<file path="src/rtl/pixel_unpacker_if.sv">
`default_nettype none
// ============================================================================
// pixel_unpacker_if : packed-RGB AXI-Stream input plus unpacked pixel output
// Revision 1.0
// ============================================================================
interface pixel_unpacker_if;
    logic [31:0] in_stream_tdata;
    logic [3:0]  in_stream_tkeep;
    logic        in_stream_tlast;
    logic        in_stream_tuser;
    logic        in_stream_tvalid;
    logic        in_stream_tready;
    logic [7:0]  r;
    logic [7:0]  g;
    logic [7:0]  b;
    logic        pix_sof;
    logic        pix_eol;
    logic        pix_valid;
    logic        pix_ready;
    logic        err_clear;
    logic        line_err;
    logic        sof_err;
    logic [15:0] frame_count;

    modport slave (
        input  in_stream_tdata, in_stream_tkeep, in_stream_tlast, in_stream_tuser,
        input  in_stream_tvalid, pix_ready, err_clear,
        output in_stream_tready, r, g, b, pix_sof, pix_eol, pix_valid,
        output line_err, sof_err, frame_count
    );

    modport master (
        output in_stream_tdata, in_stream_tkeep, in_stream_tlast, in_stream_tuser,
        output in_stream_tvalid, pix_ready, err_clear,
        input  in_stream_tready, r, g, b, pix_sof, pix_eol, pix_valid,
        input  line_err, sof_err, frame_count
    );
endinterface
`default_nettype wire

</file>
<file path="src/rtl/pixel_unpacker.sv">
`default_nettype none
// ============================================================================
// pixel_unpacker : 3x32-bit words -> 4x24-bit RGB pixels, with X/Y framing checks
// Revision 1.0
// ============================================================================
module pixel_unpacker #(
    parameter int X_SIZE = 640,
    parameter int Y_SIZE = 480
) (
    input  wire logic       in_stream_aclk,
    input  wire logic       periph_resetn,
    pixel_unpacker_if.slave bus
);
    localparam int XW = (X_SIZE > 1) ? $clog2(X_SIZE) : 1;
    localparam int YW = (Y_SIZE > 1) ? $clog2(Y_SIZE) : 1;
    localparam logic [XW-1:0] X_LAST = XW'(X_SIZE - 1);
    localparam logic [XW-1:0] X_PEN  = XW'(X_SIZE - 2);
    localparam logic [YW-1:0] Y_LAST = YW'(Y_SIZE - 1);

    typedef enum logic [1:0] {P0 = 2'd0, P1 = 2'd1, P2 = 2'd2, P3 = 2'd3} phase_t;

    phase_t        phase_q, phase_d;
    logic [23:0]   res_q, res_d;
    logic [23:0]   rgb_q, rgb_d;
    logic [XW-1:0] x_q, x_d;
    logic [YW-1:0] y_q, y_d;
    logic [15:0]   frame_q, frame_d;
    logic          sof_q, sof_d, eol_q, eol_d, valid_q, valid_d;
    logic          eol_pend_q, eol_pend_d;
    logic          line_err_q, line_err_d, sof_err_q, sof_err_d;
    logic          run_q;

    logic          out_free, tready, accept, load;
    logic          line_end, set_line, set_sof;
    logic [23:0]   pix;
    logic [31:0]   w;
    logic [XW-1:0] pos_x;
    logic [YW-1:0] pos_y;
    logic          unused_tkeep;

    assign unused_tkeep = ^bus.in_stream_tkeep;

    // run_q keeps tready low while reset is held and for the release cycle
    assign out_free = !valid_q || bus.pix_ready;
    assign tready   = run_q && out_free && (phase_q != P3);
    assign accept   = bus.in_stream_tvalid && tready;
    assign w        = bus.in_stream_tdata;

    always_comb begin
        phase_d    = phase_q;
        res_d      = res_q;
        rgb_d      = rgb_q;
        sof_d      = sof_q;
        eol_d      = eol_q;
        valid_d    = valid_q && !bus.pix_ready;
        x_d        = x_q;
        y_d        = y_q;
        frame_d    = frame_q;
        eol_pend_d = eol_pend_q;
        load       = 1'b0;
        pix        = res_q;
        pos_x      = x_q;
        pos_y      = y_q;
        line_end   = 1'b0;
        set_line   = 1'b0;
        set_sof    = 1'b0;

        if (accept) begin
            load = 1'b1;
            // A tuser word is always decoded as W0 and restarts the frame at (0,0)
            if (bus.in_stream_tuser || phase_q == P0) begin
                pix     = w[23:0];
                res_d   = {16'h0, w[31:24]};
                phase_d = P1;
                if (bus.in_stream_tuser) begin
                    pos_x   = '0;
                    pos_y   = '0;
                    set_sof = (phase_q != P0) || (x_q != '0) || (y_q != '0);
                end
                if (bus.in_stream_tlast) begin
                    phase_d  = P0;
                    line_end = 1'b1;
                    set_line = 1'b1;
                end
            end else if (phase_q == P1) begin
                pix     = {w[15:0], res_q[7:0]};
                res_d   = {8'h0, w[31:16]};
                phase_d = P2;
                if (bus.in_stream_tlast) begin
                    phase_d  = P0;
                    line_end = 1'b1;
                    set_line = 1'b1;
                end
            end else begin
                pix        = {w[7:0], res_q[15:0]};
                res_d      = w[31:8];
                phase_d    = P3;
                set_line   = bus.in_stream_tlast != (x_q == X_PEN);
                eol_pend_d = bus.in_stream_tlast && (x_q != X_PEN);
            end
        end else if (phase_q == P3 && out_free) begin
            // Misplaced tlast on the P2 word ends the line after p3 is emitted
            load       = 1'b1;
            phase_d    = P0;
            line_end   = eol_pend_q;
            eol_pend_d = 1'b0;
        end

        if (load) begin
            valid_d = 1'b1;
            rgb_d   = pix;
            sof_d   = (pos_x == '0) && (pos_y == '0);
            eol_d   = (pos_x == X_LAST);
            if (line_end || pos_x == X_LAST) begin
                x_d = '0;
                if (pos_y == Y_LAST) begin
                    y_d     = '0;
                    frame_d = frame_q + 16'd1;
                end else begin
                    y_d = pos_y + 1'b1;
                end
            end else begin
                x_d = pos_x + 1'b1;
                y_d = pos_y;
            end
        end

        line_err_d = !bus.err_clear && (line_err_q || set_line);
        sof_err_d  = !bus.err_clear && (sof_err_q || set_sof);
    end

    always_ff @(posedge in_stream_aclk or negedge periph_resetn) begin
        if (!periph_resetn) begin
            phase_q    <= P0;
            res_q      <= '0;
            rgb_q      <= '0;
            x_q        <= '0;
            y_q        <= '0;
            frame_q    <= '0;
            sof_q      <= 1'b0;
            eol_q      <= 1'b0;
            valid_q    <= 1'b0;
            eol_pend_q <= 1'b0;
            line_err_q <= 1'b0;
            sof_err_q  <= 1'b0;
            run_q      <= 1'b0;
        end else begin
            phase_q    <= phase_d;
            res_q      <= res_d;
            rgb_q      <= rgb_d;
            x_q        <= x_d;
            y_q        <= y_d;
            frame_q    <= frame_d;
            sof_q      <= sof_d;
            eol_q      <= eol_d;
            valid_q    <= valid_d;
            eol_pend_q <= eol_pend_d;
            line_err_q <= line_err_d;
            sof_err_q  <= sof_err_d;
            run_q      <= 1'b1;
        end
    end

    assign bus.in_stream_tready = tready;
    assign bus.r                = rgb_q[23:16];
    assign bus.g                = rgb_q[15:8];
    assign bus.b                = rgb_q[7:0];
    assign bus.pix_sof          = sof_q;
    assign bus.pix_eol          = eol_q;
    assign bus.pix_valid        = valid_q;
    assign bus.line_err         = line_err_q;
    assign bus.sof_err          = sof_err_q;
    assign bus.frame_count      = frame_q;
endmodule
`default_nettype wire
</file>
<file path="src/flat_wrapper.sv">
// flat-port wrapper written by rule: the top's interface ports become plain ports
module pixel_unpacker_flat 
#(
    parameter int X_SIZE = 640,
    parameter int Y_SIZE = 480
)
  (in_stream_aclk, periph_resetn, bus_in_stream_tdata, bus_in_stream_tkeep, bus_in_stream_tlast, bus_in_stream_tuser, bus_in_stream_tvalid, bus_pix_ready, bus_err_clear, bus_in_stream_tready, bus_r, bus_g, bus_b, bus_pix_sof, bus_pix_eol, bus_pix_valid, bus_line_err, bus_sof_err, bus_frame_count);
  pixel_unpacker_if bus_i ();
  input  wire logic in_stream_aclk;
  input  wire logic periph_resetn;
  input wire logic [$bits(bus_i.in_stream_tdata)-1:0] bus_in_stream_tdata;
  input wire logic [$bits(bus_i.in_stream_tkeep)-1:0] bus_in_stream_tkeep;
  input wire logic [$bits(bus_i.in_stream_tlast)-1:0] bus_in_stream_tlast;
  input wire logic [$bits(bus_i.in_stream_tuser)-1:0] bus_in_stream_tuser;
  input wire logic [$bits(bus_i.in_stream_tvalid)-1:0] bus_in_stream_tvalid;
  input wire logic [$bits(bus_i.pix_ready)-1:0] bus_pix_ready;
  input wire logic [$bits(bus_i.err_clear)-1:0] bus_err_clear;
  output wire logic [$bits(bus_i.in_stream_tready)-1:0] bus_in_stream_tready;
  output wire logic [$bits(bus_i.r)-1:0] bus_r;
  output wire logic [$bits(bus_i.g)-1:0] bus_g;
  output wire logic [$bits(bus_i.b)-1:0] bus_b;
  output wire logic [$bits(bus_i.pix_sof)-1:0] bus_pix_sof;
  output wire logic [$bits(bus_i.pix_eol)-1:0] bus_pix_eol;
  output wire logic [$bits(bus_i.pix_valid)-1:0] bus_pix_valid;
  output wire logic [$bits(bus_i.line_err)-1:0] bus_line_err;
  output wire logic [$bits(bus_i.sof_err)-1:0] bus_sof_err;
  output wire logic [$bits(bus_i.frame_count)-1:0] bus_frame_count;
  assign bus_i.in_stream_tdata = bus_in_stream_tdata;
  assign bus_i.in_stream_tkeep = bus_in_stream_tkeep;
  assign bus_i.in_stream_tlast = bus_in_stream_tlast;
  assign bus_i.in_stream_tuser = bus_in_stream_tuser;
  assign bus_i.in_stream_tvalid = bus_in_stream_tvalid;
  assign bus_i.pix_ready = bus_pix_ready;
  assign bus_i.err_clear = bus_err_clear;
  assign bus_in_stream_tready = bus_i.in_stream_tready;
  assign bus_r = bus_i.r;
  assign bus_g = bus_i.g;
  assign bus_b = bus_i.b;
  assign bus_pix_sof = bus_i.pix_sof;
  assign bus_pix_eol = bus_i.pix_eol;
  assign bus_pix_valid = bus_i.pix_valid;
  assign bus_line_err = bus_i.line_err;
  assign bus_sof_err = bus_i.sof_err;
  assign bus_frame_count = bus_i.frame_count;
  pixel_unpacker #(.X_SIZE(X_SIZE), .Y_SIZE(Y_SIZE)) u_core (.in_stream_aclk(in_stream_aclk), .periph_resetn(periph_resetn), .bus(bus_i));
endmodule
</file>
<file path="config.mk">
export PLATFORM = asap7
export DESIGN_NAME = pixel_unpacker_flat
export DESIGN_NICKNAME = d
export VERILOG_FILES = /design/src/rtl/pixel_unpacker_if.sv /design/src/rtl/pixel_unpacker.sv /design/src/flat_wrapper.sv
export SDC_FILE = /design/constraint.sdc
export NUM_CORES = 1
export LEC_CHECK = 0
export ABC_CLOCK_PERIOD_IN_PS = 440
export BUFFER_PORTS_ARGS = -buffer_cell BUFx2_ASAP7_75t_R
export CAP_MARGIN = 30
export CORE_ASPECT_RATIO = 1.4
export CORE_UTILIZATION = 45
export CORNER = TC
export DETAILED_ROUTE_END_ITERATION = 8
export HOLD_SLACK_MARGIN = 12.0
export PLACE_DENSITY_LB_ADDON = 0.1
export SLEW_MARGIN = 0
export SYNTH_ARGS = -nofsm -noshare
export SYNTH_HDL_FRONTEND = slang
export SYNTH_SLANG_ARGS = --single-unit
</file>
<file path="constraint.sdc">
# times in ps, capacitances in fF
create_clock -name in_stream_aclk -period 440 [get_ports in_stream_aclk]
set_input_delay 22 -clock in_stream_aclk [delete_from_list [all_inputs] [get_ports in_stream_aclk]]
set_output_delay 22 -clock in_stream_aclk [all_outputs]
set_load 1 [all_outputs]
</file>
# Word-level counts from Yosys, hierarchy flattened
# Cells that the tools add are included.
dict set report word_totals {
  elab_cells 92
  regBits 92
  input_bits 43
  output_inout_bits 46
}
dict set report op_classes {
  n_reduce_logical 28
  eq_ne 10
  muxes 38
  n_addsub 3
}
# op count
set op_table {}
lappend op_table {{2-to-1 mux 24 bit} 5}
lappend op_table {{2-to-1 mux 9 bit} 5}
lappend op_table {{2-to-1 mux 10 bit} 4}
lappend op_table {{== test 10 bit (second input constant)} 2}
lappend op_table {{2-to-1 mux 1 bit} 19}
lappend op_table {{adder 16 x 1 -> 16 bit (second input constant)} 1}
lappend op_table {{adder 10 x 1 -> 10 bit (second input constant)} 1}
lappend op_table {{zero test 10 bit} 1}
lappend op_table {{2-to-1 mux 2 bit} 5}
lappend op_table {{!= test 10 bit (second input constant)} 1}
lappend op_table {{nonzero test 10 bit} 1}
lappend op_table {{adder 9 x 1 -> 9 bit (second input constant)} 1}
lappend op_table {{== test 9 bit (second input constant)} 1}
lappend op_table {{logical AND 1 bit} 9}
lappend op_table {{zero test 9 bit} 1}
lappend op_table {{nonzero test 9 bit} 1}
lappend op_table {{logical OR 1 bit} 7}
lappend op_table {{!= test 2 bit (second input constant)} 3}
lappend op_table {{AND reduction 3 bit} 2}
lappend op_table {{nonzero test 2 bit} 2}
lappend op_table {{zero test 1 bit} 3}
lappend op_table {{== test 2 x 1 -> 1 bit (second input constant)} 1}
lappend op_table {{== test 2 bit (second input constant)} 1}
lappend op_table {{zero test 2 bit} 1}
lappend op_table {{!= test 1 bit} 1}

# Longest topological paths before layout
# Gate-level depths: netlist of run 1.
dict set report depth {
  ltp_word 9
  mapped_depth 9
  depth_no_buf 6
}

# Worst setup path after synthesis of run 1
# No wires, ideal clock.
dict set report synth_timing {
  path_type {reg2reg}
  start {register u_core.x_q[7]}
  end {register u_core.frame_q[12], in the netlist u_core.bus.frame_count[12]}
  required_time_ps 414.8
  t_arrival_ps 306.6
  path_slack_ps 108.2
  n_path_buf 3
  path_stages_with_launch 10
  setup_ps 25.2
  period_less_slack_ps 331.8
  path_cell_list {DFFASRHQNx1 > BUFx6f > NAND2x1 > OR5x1 > OR3x1 > BUFx6f > AO211x2 > BUFx6f > OR4x1 > XNOR2x1}
}
dict set report synth_via {
  elab_chain_cells 6
}
# item line_no
set synth_lines {}
lappend synth_lines {{start, declared} pixel_unpacker.sv:25} ;# logic [XW-1:0] x_q, x_d;
lappend synth_lines {{start signal, assigned} pixel_unpacker.sv:137} ;# x_q <= '0;
lappend synth_lines {{start signal, assigned} pixel_unpacker.sv:151} ;# x_q <= x_d;
lappend synth_lines {{2-to-1 mux 10 bit} pixel_unpacker.sv:75} ;# if (bus.in_stream_tuser) begin
lappend synth_lines {{2-to-1 mux 10 bit} pixel_unpacker.sv:71} ;# if (bus.in_stream_tuser || phase_q == P0) begin
lappend synth_lines {{2-to-1 mux 10 bit *} pixel_unpacker.sv:68} ;# if (accept) begin
lappend synth_lines {{== test 10 bit *} pixel_unpacker.sv:114} ;# if (line_end || pos_x == X_LAST) begin
lappend synth_lines {{logical OR 1 bit *} pixel_unpacker.sv:114}
lappend synth_lines {{AND reduction 3 bit (no line) *} -}
lappend synth_lines {{end signal, assigned} pixel_unpacker.sv:153} ;# frame_q <= frame_d;
lappend synth_lines {{end, declared} pixel_unpacker.sv:27} ;# logic [15:0] frame_q, frame_d;
# Every way passes the cells marked *; elsewhere a longest branch is shown, timed or not.
# A chain may end at the register's enable or synchronous reset.

# Final worst setup path of run 1
dict set report layout_timing {
  start {register u_core.phase_q[1]}
  end {register u_core.rgb_q[3]}
}
dict set report layout_via {
  elab_chain_cells 4
  word_cells_on_any_way 11
  cone_classes {eq/ne (2); mux (4); reduce/logical (5)}
}
# item line_no
set layout_lines {}
lappend layout_lines {{start, declared} pixel_unpacker.sv:22} ;# phase_t phase_q, phase_d;
lappend layout_lines {{start signal, assigned} pixel_unpacker.sv:148} ;# phase_q <= phase_d;
lappend layout_lines {{== test 2 bit, or another cell as far along} pixel_unpacker.sv:101} ;# end else if (phase_q == P3 && out_free) begin
lappend layout_lines {{logical AND 1 bit, or another cell as far along} pixel_unpacker.sv:101}
lappend layout_lines {{2-to-1 mux 1 bit, or another cell as far along} pixel_unpacker.sv:101}
lappend layout_lines {{2-to-1 mux 1 bit or 2-to-1 mux 24 bit (tied branches)} pixel_unpacker.sv:68}
lappend layout_lines {{end signal, assigned} pixel_unpacker.sv:150} ;# rgb_q <= rgb_d;
lappend layout_lines {{end, declared} pixel_unpacker.sv:24} ;# logic [23:0] rgb_q, rgb_d;
# Parallel ways exist; a longest one is shown, timed or not.

==> results by group, run 1 <==
Run status
  • Status: completed

Critical path
  • CP max-delay cell: DFFASRHQNx1
  • Critical path's largest stage delay: 99 ps
  • Req. time, crit path: 501 ps
  • Worst path cell trace: OA22x2, AND3x1, BUFx3, AND2x2, NOR2x1, AO21x1
  • CP bufs+invs: 1
  • CP delay by family, top: simple AND/OR/NAND/NOR gates
  • CP startpoint kind: register
  • Max FO, Critical Path: 28
  • Worst Setup End Kind: register
  • Worst Path Arrival: 452 ps
  • Crit Path Class: reg -> reg

Clock network
  • Root Buffer: BUFx4
  • CTS Sinks: 92
  • Worst-case clock buffer depth: 2
  • Clk pin slew, worst setup/hold paths: 27 ps
  • Worst-Skew Late Latency: 66 ps
  • H-tree lvl count: 3
  • TritonCTS clock tree: built
  • CTS buffer count: 9
  • Post-CTS sizing: 0

STA
  • Hold_ws: 14.7 ps
  • Setup TNS Final: 0 ps
  • Slew Limit Fails: 0
  • Final period utilization: 89.0%
  • Post-layout minimum cycle time: 391 ps
  • RSZ-0062 raised after global routing: false
  • Clock skew: 4.27 ps
  • Worst Tran Pin Value: 153 ps
  • F_max: 2550 MHz
  • Setup violations, final: 0
  • Slew Limit Headroom: 52.1%
  • Final count of hold timing violations: 0

Floorplan
  • Starting Density: 45.6%
  • Die area: 229 sq um
  • Core ar.: 170 sq um
  • Chip width: 13.1 um
  • Top Ports: 89
  • Placement Rows: 57
  • Die Height: 17.5 um

Place
  • Routability cong.: 0.547
  • Hpwl dp: 1350 um
  • Placed Cells incl. Taps: 817
  • Dpl cell area: 89.6 sq um
  • PortBufs: 84

Global routing
  • Total Routing Usage GR: 10.3%
  • Pin count of the biggest net entering global routing: 51
  • First-pass GRT wire length: 2990 um
  • Overflow left after global routing: 0
  • Vias in the first global route: 5,885

Logic synthesis
  • Synth Area per Inst: 0.141 sq um
  • Post-synth top area share: 45.1%
  • Yosys synthesis warning count: 1
  • Seq cells post-synth: 92
  • Top post-synthesis cells by area: DFFASRHQNx1, AO21x1, INVx1, AND3x1, NAND2x1
  • Post-synthesis async set-or-reset flop share: 100%
  • Mapped Area: 77.2 sq um
  • Mapped Cells: 548
  • Sequential fraction of the synthesis area: 45.1%
  • Netlist cell types: 37
  • Most frequent cell after synthesis: DFFASRHQNx1
  • Synth top cells by count: DFFASRHQNx1, INVx1, AO21x1
  • Largest area contributor in the netlist: DFFASRHQNx1
  • Main flop type after synthesis: DFFASRHQNx1

Drt
  • DR WL/cell: 2.07 um
  • DRC errors left: 0
  • Final Routed Wirelength: 1890 um
  • Detailed Routing Iterations Pass 1: 4
  • Via count: 6,283
  • Iter 0 DRT Violations: 149
  • Antenna viol nets, final: 0
  • Routed vias/inst: 6.90

Cells and area
  • Layout cell share with drive strength beyond 1: 33.5%
  • Post-route insts no fill: 910
  • Fillers: 941
  • NumNets Final: 834
  • P&R area growth vs syn: 25.5%
  • Design Area, Final: 96.9 sq um
  • Ant. Diodes: 0

Power
  • Pwr Total: 958 uW
  • Static Leak: 0.0656 uW
  • Peak supply drop: 0.00393 V
  • Pwr dens: 9880 nW/um^2

Hold path
  • Hold WC Path Type: in -> reg

Job
  • Max-Cap Viols: 0
worst min-delay path, delay by kind of cell:
| kind | cells | cell delay, ps |
|---|---|---|
| compound gates | 2 | 41 |
| buf+inv | 2 | 35 |
kinds of logic (layout without fill, tap and decap cells):
group	Yosys count	in the layout	share of synthesized area (%)
and+or+nand+nor	149	149	18.0
DFF	92	92	45.1
buffers and inverters	123	279	8.64
other	1	93	0.0566
xor gates and xnor gates	16	16	3.42
AOI/OAI and AO/OA	167	167	24.7
sequential cells by signal, summed over array words and instances (netlist names):
signal / flops
u_core.res_q: 24
u_core.rgb_q: 24
u_core.bus.frame_count: 16
u_core.x_q: 10
u_core.y_q: 9
u_core.phase_q: 2
u_core.bus.line_err: 1
u_core.bus.pix_eol: 1
u_core.bus.pix_sof: 1
u_core.bus.pix_valid: 1
u_core.bus.sof_err: 1
u_core.eol_pend_q: 1
u_core.run_q: 1
report_power, final:
group	internal, uW	total [uW]	switching, uW
combinational	218	447	229
clock	59.6	144	84.4
sequential	305	366	60.7
cell usage in the layout, fill, tap and decap left out, types with 6 or more instances in the layout:
| cell | n |
|---|---|
| AND2x2 | 10 |
| AND3x1 | 37 |
| AND4x1 | 6 |
| AND5x1 | 6 |
| AO21x1 | 51 |
| AO222x2 | 8 |
| AO22x1 | 8 |
| AO32x1 | 19 |
| AOI21x1 | 14 |
| AOI22x1 | 9 |
| BUFx2 | 162 |
| BUFx3 | 13 |
| BUFx4 | 9 |
| DFFASRHQNx1 | 92 |
| INVx1 | 87 |
| NAND2x1 | 32 |
| NOR2x1 | 11 |
| OA211x2 | 10 |
| OA21x2 | 17 |
| OAI21x1 | 19 |
| OR2x2 | 8 |
| OR3x1 | 19 |
| OR4x1 | 8 |
| TIEHIx1 | 93 |
| XNOR2x2 | 10 |
final cells by class:
type                       count  area [sq um]  share of cell area (%)
tie                           93          4.07                    4.20
tap                          114          3.32                    3.43
sequential                    92          34.9                    36.0
clock buffer                  13          1.41                    1.46
timing repair buffer         176          13.5                    14.0
clock inverter                 3         0.248                   0.256
multi-input combinational    332          35.6                    36.8
inverter                      87          3.81                    3.93
routing by layer:
layer	track usage [%]	wire (um)	vias to the layer above
M1	-	-	2306
M2	20.9	608	3555
M3	23.7	1080	359
M4	2.30	139	61
M5	2.85	62	2
M6	0	0	0
M7	0	0	-
through the flow:
stage               utilization (%)  worst slack [ps]
floorplan                         -               108
global placement               52.6              61.7
detailed placement             52.9              54.8
CTS                            57.2              53.8
global route                   57.2              38.9
finish                         57.2              48.5
path summary, 6_finish.rpt:
check / from / to / slack [ps] / cells after the start
min: bus_in_stream_tdata[5] / u_core.rgb_q[5] / 15 / 4
max in group asynchronous: periph_resetn / u_core.res_q[9] / 351 / 6
max: u_core.phase_q[1] / u_core.rgb_q[3] / 49 / 6
min in group asynchronous: periph_resetn / u_core.bus.frame_count[13] / 15 / 5
min reg2reg: u_core.res_q[2] / u_core.res_q[2] / 57 / 1
max reg2reg: u_core.phase_q[1] / u_core.rgb_q[3] / 49 / 6
what timing repair did:
| action | CTS | global route |
|---|---|---|
| setup buffers | 0 | 0 |
| hold buffers | 77 | 0 |
| endpoints found under the hold margin | 78 | 0 |
No activity file was read; power rests on OpenSTA's default activity.
==> run 2: changes to the inputs <==
--- a/config.mk
+++ b/config.mk
@@ -5,15 +5,17 @@
 export SDC_FILE = /design/constraint.sdc
 export NUM_CORES = 1
 export LEC_CHECK = 0
+export ABC_AREA = 1
 export ABC_CLOCK_PERIOD_IN_PS = 440
 export BUFFER_PORTS_ARGS = -buffer_cell BUFx2_ASAP7_75t_R
 export CAP_MARGIN = 30
 export CORE_ASPECT_RATIO = 1.4
+export CORE_MARGIN = 1.2
 export CORE_UTILIZATION = 45
 export CORNER = TC
 export DETAILED_ROUTE_END_ITERATION = 8
 export HOLD_SLACK_MARGIN = 12.0
-export PLACE_DENSITY_LB_ADDON = 0.1
+export PLACE_DENSITY = 0.76
 export SLEW_MARGIN = 0
 export SYNTH_ARGS = -nofsm -noshare
 export SYNTH_HDL_FRONTEND = slang
==> run 2 against run 1 <==
Compared with the run above:
- total power grew 4.9%
- die area increased by 15%
- sequential share of layout area down 3.3 points
- first-iteration DRC count is 28% higher
- critical path depth rose by 3
- synthesized cell count rose by 13%
- clock skew up 1.0 ps
==> results by group, run 2 <==
STA
  • Setup TNS Final: 0 ps (unchanged)
  • Slew Limit Fails: 0 (unchanged)
  • Worst Tran Pin Value: 169 ps (was 153 ps)
  • Post-layout minimum cycle time: 409 ps (was 391 ps)
  • RSZ-0062 raised after global routing: false (unchanged)
  • F_max: 2450 MHz (was 2550 MHz)
  • Slew Limit Headroom: 47.3% (was 52.1%)
  • Setup violations, final: 0 (unchanged)
  • Clock skew: 5.28 ps (was 4.27 ps)
  • Final period utilization: 92.9% (was 89.0%)
  • Final count of hold timing violations: 0 (unchanged)

Logic synthesis
  • Yosys synthesis warning count: 1 (unchanged)
  • Post-synthesis simple-gate area fraction: 26.6% (was 18.0%)
  • Largest area contributor in the netlist: DFFASRHQNx1 (unchanged)
  • Mapped Cells: 620 (was 548)
  • Top post-synthesis cells by area: DFFASRHQNx1, NOR2x1, AO21x1, AO221x1, NAND2x1 (was DFFASRHQNx1, AO21x1, INVx1, AND3x1, NAND2x1)
  • Synth top cells by count: DFFASRHQNx1, INVx1, NOR2x1 (was DFFASRHQNx1, INVx1, AO21x1)
  • Sequential fraction of the synthesis area: 40.7% (was 45.1%)
  • Synth Area per Inst: 0.138 sq um (was 0.141 sq um)
  • Seq cells post-synth: 92 (unchanged)
  • Compound-Gate Fraction of Synth Area: 21.2% (was 24.7%)
  • Netlist cell types: 29 (was 37)
  • Post-synthesis async set-or-reset flop share: 100% (unchanged)
  • Most frequent cell after synthesis: DFFASRHQNx1 (unchanged)
  • Post-synth top area share: 40.7% (was 45.1%)
  • Adder-Cell Fraction of Synth Area: 0% (unchanged)
  • Mapped Area: 85.8 sq um (was 77.2 sq um)
  • Xor-xnor portion of the synthesized cell area: 4.30% (was 3.42%)
  • Largest family of logic cells by synthesized area: simple AND/OR/NAND/NOR gates (was compound AO/OA/AOI/OAI gates)
  • Main flop type after synthesis: DFFASRHQNx1 (unchanged)

Job
  • Max-Cap Viols: 0 (unchanged)

Power
  • Clock Power Share: 15.2% (was 15.0%)
  • Pwr dens: 9400 nW/um^2 (was 9880 nW/um^2)
  • Peak supply drop: 0.00381 V (was 0.00393 V)
  • Net Switching: 424 uW (was 374 uW)
  • Sw Share: 42.2% (was 39.1%)
  • Flop pwr share: 34.8% (was 38.2%)
  • P_int: 581 uW (was 583 uW)
  • Static Leak: 0.0774 uW (was 0.0656 uW)
  • Gate power share: 50.0% (was 46.7%)

Clock network
  • Setup repair bufs after CTS: 0 (unchanged)
  • TritonCTS clock tree: built (unchanged)
  • Worst-case clock buffer depth: 2 (unchanged)
  • Hold Buf Count CTS: 84 (was 77)
  • Root Buffer: BUFx4 (unchanged)
  • CTS Sinks: 92 (unchanged)
  • Post-CTS sizing: 0 (unchanged)
  • Worst-Skew Late Latency: 69 ps (was 66 ps)
  • CTS buffer count: 9 (unchanged)
  • Clk pin slew, worst setup/hold paths: 33 ps (was 27 ps)
  • H-tree lvl count: 3 (unchanged)

Critical path
  • FF-to-FF Start: u_core.bus.pix_valid (was u_core.phase_q[1])
  • Worst Setup End Kind: register (unchanged)
  • Reg-to-reg setup timing slack: 31 ps (was 49 ps)
  • Worst Path Arrival: 460 ps (was 452 ps)
  • CP startpoint kind: register (unchanged)
  • Max FO, Critical Path: 16 (was 28)
  • Crit Path Class: reg -> reg (unchanged)
  • Crit path from: u_core.bus.pix_valid (was u_core.phase_q[1])
  • Req. time, crit path: 491 ps (was 501 ps)

Cells and area
  • NumNets Final: 923 (was 834)
  • Commonest non-fill, non-tap cell in the layout: BUFx2 (unchanged)
  • Layout cell share with drive strength beyond 1: 34.2% (was 33.5%)
  • Design Area, Final: 107 sq um (was 96.9 sq um)
  • Ant. Diodes: 0 (unchanged)
  • Most frequent cells in the layout: BUFx2, TIEHIx1, DFFASRHQNx1, INVx1, NOR2x1 (was BUFx2, TIEHIx1, DFFASRHQNx1, INVx1, AO21x1)
  • Post-route insts no fill: 1,003 (was 910)
  • Fin util: 57.8% (was 57.2%)
  • P&R area growth vs syn: 24.6% (was 25.5%)

Hold path
  • Hold WC Path Type: in -> async (was in -> reg)

Global routing
  • Overflow left after global routing: 0 (unchanged)
  • Pin count of the biggest net entering global routing: 55 (was 51)
  • First-pass GRT wire length: 3050 um (was 2990 um)
  • Total Routing Usage GR: 9.01% (was 10.3%)
  • Vias in the first global route: 6,211 (was 5,885)

Drt
  • Antenna viol nets, final: 0 (unchanged)
  • Via count: 6,653 (was 6,283)
  • DRC errors left: 0 (unchanged)
  • Detailed Routing Iterations Pass 1: 4 (unchanged)
  • Final Routed Wirelength: 1950 um (was 1890 um)
  • Iter 0 DRT Violations: 190 (was 149)
  • Routed vias/inst: 6.63 (was 6.90)
  • DR WL/cell: 1.94 um (was 2.07 um)

Floorplan
  • Top Ports: 89 (unchanged)
  • Starting Density: 46.4% (was 45.6%)
  • Core ar.: 185 sq um (was 170 sq um)
  • Chip width: 14.1 um (was 13.1 um)
  • Die Height: 18.7 um (was 17.5 um)
  • Placement Rows: 59 (was 57)
  • Die area: 264 sq um (was 229 sq um)

Place
  • Routability cong.: 0.566 (was 0.547)
  • Dpl cell area: 98.2 sq um (was 89.6 sq um)
  • PortBufs: 84 (unchanged)
  • Hpwl dp: 1360 um (was 1350 um)
  • Placed Cells incl. Taps: 898 (was 817)

Run status
  • Status: completed (unchanged)
-- run 2: worst max-delay path, cell delays in order (launching register included) --
cell and delay [ps]:
DFFASRHQNx1 72, NOR2x1 33, NOR3x2 36, NAND2x2 37, NAND2x1 32, NOR2x1 26
NAND2x2 26, NOR3x2 18, NAND2x2 60, XOR2x2 38
-- run 2: final timing paths --
check	end	cells past startpoint
max	u_core.bus.frame_count[0]	9
min	u_core.res_q[13]	5
max reg2reg	u_core.bus.frame_count[0]	9
min reg2reg	u_core.x_q[6]	1
max in group asynchronous	u_core.bus.frame_count[2]	5
min in group in_stream_aclk	u_core.rgb_q[17]	4
-- run 2: layout make-up --
class | count | area [sq um]
clock buffers | 9 | 0.919
clock inverters | 7 | 1.25
tie cells | 93 | 4.07
repair buffers | 188 | 14.0
multi-input cells | 414 | 44.7
inverters | 82 | 3.59
flip-flops and latches | 92 | 34.9
well taps | 118 | 3.44
fillers | 963 | 78.1
-- run 2: metal layers --
metal	wire, um	vias to the layer above	track usage [%]	share of wire [%]
M1	-	2486	-	-
M5	61	0	2.14	3.1
M3	1070	441	20.9	55
M7	0	-	0	0
M4	193	74	2.58	9.9
M2	621	3652	17.9	32
M6	0	0	0	0
-- run 2: power by group through the flow --
stage               combinational, uW  clock, uW  sequential, uW
floorplan                         386          0             347
detailed placement                472          0             355
CTS                               499        154             348
global placement                  469          0             354
finish                            502        153             349
global route                      527        163             353
-- run 2: logic make-up (layout without fill, tap and decap cells) --
kind of cell,count (synthesis),count (layout)
AO/OA/AOI/OAI,164,164
XOR/XNOR,23,23
AND/OR/NAND/NOR,227,227
buffers and inverters,113,286
other,1,93
flip-flops,92,92
-- run 2: metrics by stage --
step	worst slack (ps)	total power [uW]	hold slack (ps)
5_1_grt	13.4	1040	12.6
4_1_cts	34.5	1000	12.3
6_report	31.2	1000	13.1
3_3_place_gp	40.9	823	36.2
3_5_place_dp	40.0	827	36.2
2_1_floorplan	94.4	733	0.837
==> run 3: changes to the inputs <==
--- a/config.mk
+++ b/config.mk
@@ -5,7 +5,6 @@
 export SDC_FILE = /design/constraint.sdc
 export NUM_CORES = 1
 export LEC_CHECK = 0
-export ABC_AREA = 1
 export ABC_CLOCK_PERIOD_IN_PS = 440
 export BUFFER_PORTS_ARGS = -buffer_cell BUFx2_ASAP7_75t_R
 export CAP_MARGIN = 30
@@ -15,7 +14,7 @@
 export CORNER = TC
 export DETAILED_ROUTE_END_ITERATION = 8
 export HOLD_SLACK_MARGIN = 12.0
-export PLACE_DENSITY = 0.76
+export PLACE_DENSITY = 0.77
 export SLEW_MARGIN = 0
 export SYNTH_ARGS = -nofsm -noshare
 export SYNTH_HDL_FRONTEND = slang
==> run 3 against run 2 <==
Compared with the run above:
- non-clock buffer count is 12 lower
- total power is 5.8% lower
- hold slack worse by 3.8 ps
- critical path depth is 2 lower
- final area is 9.9% lower
==> results by group, run 3 (synthesis results as in run 1) <==
Floorplan
  • Chip width: 13.5 um (was 14.1 um)
  • Top Ports: 89 (unchanged)
  • Starting Density: 46.4% (about the same)
  • Core ar.: 167 sq um (was 185 sq um)
  • Die Height: 17.9 um (was 18.7 um)
  • Placement Rows: 56 (was 59)
  • Die area: 241 sq um (was 264 sq um)

Clock network
  • H-tree lvl count: 3 (unchanged)
  • Clk pin slew, worst setup/hold paths: 28 ps (was 33 ps)
  • CTS Sinks: 92 (unchanged)
  • Worst-case clock buffer depth: 2 (unchanged)
  • Worst-Skew Late Latency: 66 ps (was 69 ps)
  • Post-CTS sizing: 0 (unchanged)
  • Setup repair bufs after CTS: 0 (unchanged)
  • Root Buffer: BUFx4 (unchanged)
  • TritonCTS clock tree: built (unchanged)
  • CTS buffer count: 9 (unchanged)

Hold path
  • Hold WC Path Type: in -> async (unchanged)

Critical path
  • Max FO, Critical Path: 27 (was 16)
  • CP startpoint kind: register (unchanged)
  • Crit Path Class: reg -> reg (unchanged)
  • Worst Path Arrival: 441 ps (was 460 ps)
  • Worst path cell trace: OA22x2, NAND3x1, BUFx3, AND2x4, AO211x2, OR5x1, XNOR2x2 (was NOR2x1, NOR3x2, NAND2x2, NAND2x1, NOR2x1, NAND2x2, NOR3x2, NAND2x2, XOR2x2)
  • CP bufs+invs: 1 (was 0)
  • R2r worst-path depth: 7 (was 9)
  • FF-to-FF Start: u_core.phase_q[0] (was u_core.bus.pix_valid)
  • Critical path's largest stage delay: 89 ps (was 72 ps)
  • CP delay by family, top: simple AND/OR/NAND/NOR gates (unchanged)
  • Worst Setup End Kind: register (unchanged)
  • CP max-delay cell: DFFASRHQNx1 (unchanged)
  • Reg-to-reg setup timing slack: 50 ps (was 31 ps)
  • Req. time, crit path: 491 ps (about the same)
  • FF-to-FF End: u_core.bus.frame_count[13] (was u_core.bus.frame_count[0])

Power
  • Peak supply drop: 0.00400 V (was 0.00381 V)
  • Net Switching: 381 uW (was 424 uW)
  • Sw Share: 40.2% (was 42.2%)
  • Pwr Total: 947 uW (was 1000 uW)
  • Clock Power Share: 14.3% (was 15.2%)
  • Static Leak: 0.0645 uW (was 0.0774 uW)
  • P_int: 566 uW (was 581 uW)
  • Gate power share: 46.9% (was 50.0%)
  • Flop pwr share: 38.8% (was 34.8%)
  • Pwr dens: 9830 nW/um^2 (was 9400 nW/um^2)

Run status
  • Status: completed (unchanged)

STA
  • Final period utilization: 88.7% (was 92.9%)
  • Hold_ws: 9.26 ps (was 13.1 ps)
  • RSZ-0062 raised after global routing: false (unchanged)
  • Worst Tran Pin Value: 223 ps (was 169 ps)
  • Final count of hold timing violations: 0 (unchanged)
  • F_max: 2560 MHz (was 2450 MHz)
  • Slew Limit Fails: 0 (unchanged)
  • Clock skew: 5.09 ps (was 5.28 ps)
  • Setup TNS Final: 0 ps (unchanged)
  • Post-layout minimum cycle time: 390 ps (was 409 ps)
  • Slew Limit Headroom: 30.2% (was 47.3%)
  • Setup violations, final: 0 (unchanged)

Drt
  • Routed vias/inst: 7.05 (was 6.63)
  • Via count: 6,401 (was 6,653)
  • Detailed Routing Iterations Pass 1: 4 (unchanged)
  • Final Routed Wirelength: 1900 um (was 1950 um)
  • DR WL/cell: 2.09 um (was 1.94 um)
  • Antenna viol nets, final: 0 (unchanged)
  • DRC errors left: 0 (unchanged)
  • Iter 0 DRT Violations: 159 (was 190)

Job
  • Max-Cap Viols: 0 (unchanged)

Global routing
  • Vias in the first global route: 5,975 (was 6,211)
  • Total Routing Usage GR: 9.59% (was 9.01%)
  • Overflow left after global routing: 0 (unchanged)
  • Pin count of the biggest net entering global routing: 65 (was 55)
  • First-pass GRT wire length: 3030 um (was 3050 um)

Place
  • Hpwl dp: 1360 um (about the same)
  • Routability cong.: 0.567 (was 0.566)
  • PortBufs: 84 (unchanged)

Cells and area
  • NumNets Final: 834 (was 923)
  • Fillers: 861 (was 963)
  • Ant. Diodes: 0 (unchanged)
  • P&R area growth vs syn: 24.7% (was 24.6%)
  • Commonest non-fill, non-tap cell in the layout: BUFx2 (unchanged)
  • Layout cell share with drive strength beyond 1: 33.5% (was 34.2%)
  • Most frequent cells in the layout: BUFx2, TIEHIx1, DFFASRHQNx1, INVx1, AO21x1 (was BUFx2, TIEHIx1, DFFASRHQNx1, INVx1, NOR2x1)
[run 3: worst max-delay path by stage]
stage                     slack [ps]         startpoint                    endpoint  cells after the start
after global routing              43  u_core.phase_q[0]  u_core.bus.frame_count[13]                      7
after CTS                         54  u_core.phase_q[0]  u_core.bus.frame_count[13]                      7
after global placement            65  u_core.phase_q[0]  u_core.bus.frame_count[13]                      7
after floorplan                  108      u_core.x_q[7]  u_core.bus.frame_count[12]                      9
after detailed placement          58  u_core.phase_q[0]  u_core.bus.frame_count[13]                      7
final                             50  u_core.phase_q[0]  u_core.bus.frame_count[13]                      7
[run 3: tightest hold or removal path, stage by stage]
cell and delay (ps):
BUFx2 13, BUFx2 16, BUFx3 61
[run 3: final cells by class]
cell class              count  area, sq um  share of cell area (%)
multi-input cells         332         35.6                    37.0
flip-flops and latches     92         34.9                    36.2
repair buffers            176         13.1                    13.6
tie cells                  93         4.07                    4.22
inverters                  87         3.81                    3.95
well taps                 112         3.27                    3.39
clock buffers              11         1.06                    1.11
clock inverters             5        0.452                   0.469
[run 3: metal layers]
metal / global-route usage [%] / up-vias / wire (um)
M2: 20.2 / 3503 / 581
M4: 2.15 / 72 / 208
M6: 0 / 0 / 0
M7: 0 / - / 0
M5: 2.08 / 0 / 54
M1: - / 2306 / -
M3: 21.9 / 520 / 1060
[run 3: stage by stage]
stage | instances | setup slack, ps | instance area [sq um] | util, %
2_1_floorplan | 640 | 108 | 81.3 | -
3_3_place_gp | 814 | 65.4 | 89.1 | 53.5
3_5_place_dp | 814 | 58.0 | 89.1 | 53.5
4_1_cts | 905 | 54.1 | 96.1 | 57.7
5_1_grt | 908 | 42.8 | 96.3 | 57.8
6_report | 908 | 49.7 | 96.3 | 57.8
[run 3: power by group through the flow]
stage | clock (uW) | combinational (uW) | sequential, uW
final | 136 | 444 | 367
after global routing | 144 | 466 | 371
after CTS | 135 | 441 | 366
after detailed placement | 0 | 417 | 373
after global placement | 0 | 412 | 370
after floorplan | 0 | 336 | 358
[run 3: what timing repair did]
| item | in CTS | in global routing |
|---|---|---|
| hold buffers | 75 | 3 |
| hold endpoints to repair | 119 | 3 |
| endpoints found under the setup margin | 0 | 0 |
